[src/rtl/cache_refill.sv]
// cache_refill: on a cache miss, reads one line from memory one word at a time.
// It then writes the assembled {tag, data, valid} line into the cache with one strobe.
// If memory stalls too long, the refill is abandoned without a line write.
module cache_refill #(
  parameter int WORD_SIZE      = 32,
  parameter int INDEX_BITS     = 5,
  parameter int BLOCK_OFFSET   = 6,
  parameter int TAG_BITS       = 32 - INDEX_BITS - BLOCK_OFFSET,
  parameter int STATUS_BITS    = 1,
  parameter int LINE_LENGTH    = TAG_BITS + 8 * 2**BLOCK_OFFSET + STATUS_BITS,
  parameter int WORDS_PER_LINE = 2**BLOCK_OFFSET / 4,
  parameter int TIMEOUT_CYCLES = 255
) (
  input  logic                   clk,
  input  logic                   rst,
  input  logic                   miss_req,
  input  logic [31:0]            miss_addr,
  output logic                   busy,
  output logic                   mem_req,
  output logic [31:0]            mem_addr,
  input  logic                   mem_ready,
  input  logic [31:0]            mem_rdata,
  output logic                   full_line_wr,
  output logic [LINE_LENGTH-1:0] new_cache_line,
  output logic [31:0]            cache_addr,
  output logic                   refill_done,
  output logic                   refill_err
);

  localparam int DATA_BITS = 8 * 2**BLOCK_OFFSET;

  localparam logic [1:0] IDLE  = 2'd0;
  localparam logic [1:0] FETCH = 2'd1;
  localparam logic [1:0] FILL  = 2'd2;
  localparam logic [1:0] ERR   = 2'd3;

  localparam logic [31:0] ALIGN_MASK = 32'(2**BLOCK_OFFSET - 1);
  localparam logic [3:0]  LAST_WORD  = 4'(WORDS_PER_LINE - 1);
  localparam logic [7:0]  TMO_LIMIT  = 8'(TIMEOUT_CYCLES);

  logic [1:0]             state_q, state_d;
  logic [31:0]            base_q, base_d;
  logic [3:0]             cnt_q, cnt_d;
  logic [7:0]             tmo_q, tmo_d;
  logic [DATA_BITS-1:0]   buf_q, buf_d;

  // Output registers; their next values are decoded from the next state.
  // This makes every output change on the same edge as the state.
  logic                   busy_q, mem_req_q, flw_q, done_q, err_q;
  logic                   busy_d, mem_req_d, flw_d, done_d, err_d;
  logic [31:0]            mem_addr_q, mem_addr_d;
  logic [31:0]            caddr_q, caddr_d;
  logic [LINE_LENGTH-1:0] line_q, line_d;

  // Next-state logic: request capture, word collection, and stall timeout.
  always_comb begin
    state_d = state_q;
    base_d  = base_q;
    cnt_d   = cnt_q;
    tmo_d   = tmo_q;
    buf_d   = buf_q;
    case (state_q)
      IDLE: begin
        if (miss_req) begin
          base_d  = miss_addr & ~ALIGN_MASK;
          cnt_d   = '0;
          tmo_d   = '0;
          state_d = FETCH;
        end
      end
      FETCH: begin
        if (mem_ready) begin
          buf_d[cnt_q*WORD_SIZE +: WORD_SIZE] = mem_rdata;
          tmo_d = '0;
          if (cnt_q == LAST_WORD) state_d = FILL;
          else                    cnt_d   = cnt_q + 4'd1;
        end else begin
          tmo_d = tmo_q + 8'd1;
          if (tmo_d == TMO_LIMIT) state_d = ERR;
        end
      end
      FILL:    state_d = IDLE;
      ERR:     state_d = IDLE;
      default: state_d = IDLE;
    endcase
  end

  // Output decode from the next state.
  // The line and the cache address are updated only when entering FILL.
  always_comb begin
    busy_d     = (state_d != IDLE);
    mem_req_d  = (state_d == FETCH);
    mem_addr_d = (state_d == FETCH) ? base_d + 32'({cnt_d, 2'b00}) : '0;
    flw_d      = (state_d == FILL);
    done_d     = (state_q == FILL) && (state_d == IDLE);
    err_d      = (state_d == ERR);
    line_d     = line_q;
    caddr_d    = caddr_q;
    if (state_d == FILL) begin
      line_d  = {base_d[31 -: TAG_BITS], buf_d, STATUS_BITS'(1)};
      caddr_d = base_d;
    end
  end

  // Control state and output registers, with synchronous reset.
  always_ff @(posedge clk) begin
    if (rst) begin
      state_q    <= IDLE;
      base_q     <= '0;
      cnt_q      <= '0;
      tmo_q      <= '0;
      busy_q     <= 1'b0;
      mem_req_q  <= 1'b0;
      mem_addr_q <= '0;
      flw_q      <= 1'b0;
      done_q     <= 1'b0;
      err_q      <= 1'b0;
      caddr_q    <= '0;
      line_q     <= '0;
    end else begin
      state_q    <= state_d;
      base_q     <= base_d;
      cnt_q      <= cnt_d;
      tmo_q      <= tmo_d;
      busy_q     <= busy_d;
      mem_req_q  <= mem_req_d;
      mem_addr_q <= mem_addr_d;
      flw_q      <= flw_d;
      done_q     <= done_d;
      err_q      <= err_d;
      caddr_q    <= caddr_d;
      line_q     <= line_d;
    end
  end

  // Word buffer.
  // It has no reset because every word is written before the line is exposed.
  always_ff @(posedge clk) begin
    buf_q <= buf_d;
  end

  assign busy           = busy_q;
  assign mem_req        = mem_req_q;
  assign mem_addr       = mem_addr_q;
  assign full_line_wr   = flw_q;
  assign refill_done    = done_q;
  assign refill_err     = err_q;
  assign cache_addr     = caddr_q;
  assign new_cache_line = line_q;

endmodule

[config.mk]
export PLATFORM = asap7
export DESIGN_NAME = cache_refill
export DESIGN_NICKNAME = d
export VERILOG_FILES = /design/src/rtl/cache_refill.sv
export SDC_FILE = /design/constraint.sdc
export NUM_CORES = 2
export LEC_CHECK = 0
export BUFFER_PORTS_ARGS = -buffer_cell BUFx2_ASAP7_75t_R
export CORE_AREA = 1 1 45.6 23.6
export CORNER = BC
export CTS_CLUSTER_SIZE = 40
export DETAILED_ROUTE_END_ITERATION = 6
export DIE_AREA = 0 0 46.6 24.6
export PLACE_DENSITY = 0.84
export SLEW_MARGIN = 15
export SYNTH_ARGS = -nofsm -noshare
export SYNTH_HDL_FRONTEND = slang
export SYNTH_SLANG_ARGS = --single-unit
[constraint.sdc]
# times in ps, capacitances in fF
create_clock -name clk -period 720 [get_ports clk]
set_clock_uncertainty 10 [all_clocks]
set_input_delay 72 -clock clk [delete_from_list [all_inputs] [get_ports clk]]
set_output_delay 72 -clock clk [all_outputs]
set_load 5 [all_outputs]
# After elaboration in Yosys (flattened, before gate mapping)

Cells that the tools add are included.

Eq/ne operators: 9
Order comparisons: 0
Reductions and logical operators: 8
Shift operators: 2
Divide/modulo/power cells: 0
Multipliers: 0
Muxes and demuxes: 17
Bitwise operators: 1
$add $sub $neg: 4

Operator list:

| cell                        | count |
|---|---|
| $mux W512                   | 2 |
| $bwmux W512                 | 1 |
| $shift A32 B34 Y512 const A | 1 |
| $shiftx A32 B34 Y512        | 1 |
| $mux W32                    | 2 |
| $neg A9 Y34                 | 1 |
| $add A32 B6 Y32             | 1 |
| $mux W8                     | 2 |
| $pmux W8 S2                 | 1 |
| $mux W4                     | 3 |
| $add A8 B1 Y8 const B       | 1 |
| $eq A2 B2 Y1 const B        | 4 |
| $eq A8 B8 Y1 const B        | 1 |
| $mux W2                     | 4 |
| $pmux W4 S2                 | 1 |
| $pmux W2 S3                 | 1 |
| $add A4 B1 Y4 const B       | 1 |
| $eq A2 B1 Y1 const B        | 2 |
| $eq A4 B4 Y1 const B        | 1 |
| $logic_not A2 Y1            | 2 |
| $reduce_bool A2 Y1          | 2 |
| $reduce_or A2 Y1            | 2 |
| $ne A2 B2 Y1 const B        | 1 |
| $reduce_and A2 Y1           | 1 |
| 2 further kinds             | 2 |

Latch bits: 0
RAM bits: 0
Register bits after elaboration: 1161
Memories kept: 0
Bits in read-only memories: 0
Output and inout port bits: 603
Logic and storage cells: 54

# Depth between registers and ports, before layout

Depth after elaboration: 8
Gate-level depth with buffers: 17
Mapped depth without buffers: 14

# Worst setup path after synthesis

No wires, ideal clock.

Path type: input -> register
Start point: input mem_ready
End point: register mem_addr_q[20], in the netlist mem_addr[20]
Data arrival time: 388.8 ps
Setup slack: 306.2 ps
Stages: 16
Cells stage by stage: BUFx2 INVx1 OR5x1 NOR2x1 NOR2x1 OR3x1 INVx1 FAx1 INVx1 MAJx2 OA211x2 BUFx2 AND4x1 AND3x1 XOR2x2 AND2x2

Word-level cells in the longest chain between the ends: 5
Elaborated cells on any way between the ends: 8

RTL lines:

| element                                                 | RTL line | text |
|---|---|---|
| start, declared                                         | 21       | `input logic mem_ready,` |
| branches (longest 5 deep; another with $add A32 B6 Y32) | -        |  |
| end signal, assigned                                    | 127      | `mem_addr_q <= mem_addr_d;` |
| end, declared                                           | 51       | `logic [31:0] mem_addr_q, mem_addr_d;` |

Several ways; the timed one is not identified.
A chain may end at the register's enable or synchronous reset.

# Worst setup path after layout

Start point: register state_q[1]
End point: register line_q[246], in the netlist new_cache_line[246]

Word-level cells in the longest chain between the ends: 4
Elaborated cells on any way between the ends: 12

RTL lines:

| element                                                             | RTL line | text |
|---|---|---|
| start, declared                                                     | 41       | `logic [1:0] state_q, state_d;` |
| start signal, assigned                                              | 121      | `state_q <= state_d;` |
| $eq A2 B2 Y1 (tied with other cells)                                | 62       | `case (state_q)` |
| $reduce_or A2 Y1 (no source line) / $mux W2 (equally long branches) | -        |  |
| $pmux W2 S3                                                         | 62       |  |
| $eq A2 B2 Y1                                                        | 99       | `if (state_d == FILL) begin` |
| end signal, assigned                                                | 132      | `line_q <= line_d;` |
| end, declared                                                       | 53       | `logic [LINE_LENGTH-1:0] line_q, line_d;` |

Several ways; a longest one is shown, not always the timed one.

==> impl_metrics.toml <==
[run_status]
status = "finished, violations left"
violations = "max-slew violations"

[critical_path]
rr_endpoint = "new_cache_line[246]"
cp_max_fo = 96
endpoint_kind = "flip-flop"
cp.required_ps = 771
worstPathArrival_ps = 567
crit_path_start_kind = "flip-flop"
crit_type = "flip-flop to flip-flop"
r2r_cells = 6
r2r_slack_ps = 204
cp-startpoint = "state_q[1]"
endpoint = "new_cache_line[246]"
r2r_start = "state_q[1]"

[synth]
netlist_instances = 4508
async_flop_share = 0
synth_area_leaders = "DFFHQNx1 53%, NAND2x1 12%, OA211x2 9.8%, OA21x2 6.0%, INVx1 4.6%"
synthFlopType = "DFFHQNx1"
mappedNetlistNets = 4577
yosysSeqAreaShare = 0.5264
yosys_warnings = 1
synth_top_area_frac = 0.5264
synth.avg_cell_area_sq_um = 0.1362
yosysUniqueCellTypes = 37
synth_area_sq_um = 613.8
synth-seq-cells = 1108
yosysTopAreaCell = "DFFHQNx1"

[final_layout]
antenna_cells = 0
utilization = 0.6735
multi_input_area_sq_um = 235.9
final_nets = 4959
seqCellArea_sq_um = 323.1
fill_cells = 4661
area_growth_pct = 9.544
drive_above_1_share = 0.3674

[global_routing]
grt-ovfl-total = 0
grt_first_pass_wirelength_um = 21100
grt_pass1_vias = 35370
grt_max_degree = 158
grtUsageTotal = 0.1466

[detailed_routing]
route.vias.total = 40810
ant_nets = 0
remaining_drc_errors = 0
wl_per_cell_um = 2.842
drt-total-wl_um = 14590
first_pass_iters = 4
drt_iter0_markers = 1251
viasPerCell = 7.952

[place]
dp_hpwl_um = 9615
io_buffers = 664
gp_congestion = 0.5718

[clock_network]
cts_setup_buffers = 0
clock_path_buffers = 3
cts_resized = 0
clkTransAtPathRegs_ps = 19
worstSkewPairLatency_ps = 79
htreeDepth = 2
numCtsBuffers = 47
numClockSinks = 1108
root_buffer = "BUFx16f"
cts_tree = "built"

[sta]
rsz0062_at_grt = "no"
finalHoldViolations = 0
tns_ps = 0
slew_violations = 5
setup_violations = 0
worst_pin_slew_ps = 321.0
slew_headroom = -0.003183
min_period_ps = 516.0
fmax_mhz = 1938
min_period_over_period = 0.7167

[power]
p_leak_nw = 434.7
p_per_area_nw_per_um2 = 6673
ir_drop_v = 0.003992
power.total_mw = 4.487

[flow_run]
max_cap_viol_count = 0

[hold_path]
min_path_type = "primary input to flip-flop"

[floorplan]
die_y_um = 24.60
boundaryPins = 671
core_sq_um = 998.4
die_w_um = 46.60
initial_core_util = 0.6148
dieArea_sq_um = 1146
num_rows = 83
## layer usage
metal | part of all wire | vias up | routed length [um] | track usage
M5 | 0.038 | 4 | 547 | 0.03202
M3 | 0.46 | 2981 | 6720 | 0.2781
M2 | 0.36 | 22040 | 5192 | 0.3590
M7 | 0 | - | 0 | 0
M1 | - | 15120 | - | -
M6 | 0.00027 | 0 | 4 | 0.0004298
M4 | 0.15 | 660 | 2120 | 0.05248
## cell usage after synthesis (all sizes together) (4+ instances only)
cell / number
DFFHQN: 1108
NAND2: 873
INV: 644
OA211: 515
BUF: 365
OA21: 363
AO21: 175
NOR2: 165
AND2: 91
AND3: 71
AOI211: 32
OR3: 18
OR2: 17
AND4: 16
OR4: 8
XNOR2: 8
XOR2: 8
AOI21: 7
OAI21: 6
NAND3: 5
OR5: 4
## worst max-delay path, cell delays in order, from the launching register on
cell      delay, ps
DFFHQNx1         78
INVx1            31
OR5x2            82
BUFx6f           56
BUFx6f           46
NAND2x1          28
OA211x2          23
## registers in the layout, summed over array words and instances, names as in the netlist
name,count
new_cache_line,513
buf_q,480
base_q,32
cache_addr,32
mem_addr,32
tmo_q,8
cnt_q,4
state_q,2
busy,1
full_line_wr,1
mem_req,1
refill_done,1
refill_err,1
## logic make-up after synthesis
kind of cell | share of synthesized area
and+or+nand+nor | 0.1826
DFF | 0.5264
AOI/OAI and AO/OA | 0.1961
buffers and inverters | 0.09021
xor gates and xnor gates | 0.004228
adders and majority gates | 0.0005463
## final cells by class
class / count / share of cell area
well taps: 208 / 0.009020
clock inverters: 10 / 0.002494
flip-flops and latches: 1108 / 0.4805
multi-input cells: 2391 / 0.3508
inverters: 644 / 0.04193
repair buffers: 698 / 0.07847
clock buffers: 73 / 0.03677
## where the power goes
part           switching (mW)  internal (mW)
clock network           0.799           1.03
registers              0.0263           2.39
logic                   0.136          0.102
total                   0.961           3.53
## repair_timing
action                                 in CTS  in global routing
hold buffers                                1                  0
setup endpoints to repair                   0                  0
endpoints found under the hold margin       3                  0
## cell usage in the layout (no fill, tap or decap), drive strengths merged
cell type,instances
NAND2,873
OAI22,1
AOI21,7
AND4,16
AO221,1
BUF,771
CKINVDC,3
OA211,515
XOR2,8
FA,1
XNOR2,8
AND5,2
AND3,71
OR5,4
AO32,1
DFFHQN,1108
AND2,91
INV,651
AO21,175
OA21,363
MAJ,1
OR4,8
AOI211,32
OAI21,6
OR2,17
NAND3,5
NOR2,165
OR3,18
AO22,1
OA31,1
## how the worst min path moves through the flow
stage | start | end | slack [ps] | depth (start not counted)
final | rst | new_cache_line[485] | 10 | 3
after global routing | rst | new_cache_line[484] | 6 | 3
after CTS | rst | new_cache_line[485] | 2 | 3
after detailed placement | new_cache_line[481] | new_cache_line[481] | 30 | 1
after global placement | new_cache_line[495] | new_cache_line[495] | 30 | 1
after floorplan | new_cache_line[481] | new_cache_line[481] | 29 | 1
## through the flow
| stage | instances | setup slack, ps | hold WS [ps] | area [sq um] |
|---|---|---|---|---|
| 6_report | 5132 | 204.0 | 10.45 | 672.4 |
| 2_1_floorplan | 4508 | 306.2 | 29.08 | 613.8 |
| 3_5_place_dp | 5045 | 255.2 | 30.17 | 645.0 |
| 3_3_place_gp | 5045 | 256.6 | 30.35 | 645.0 |
| 4_1_cts | 5129 | 263.0 | 1.526 | 671.5 |
| 5_1_grt | 5132 | 221.1 | 6.119 | 672.4 |
Power figures use the tool's default switching activity.
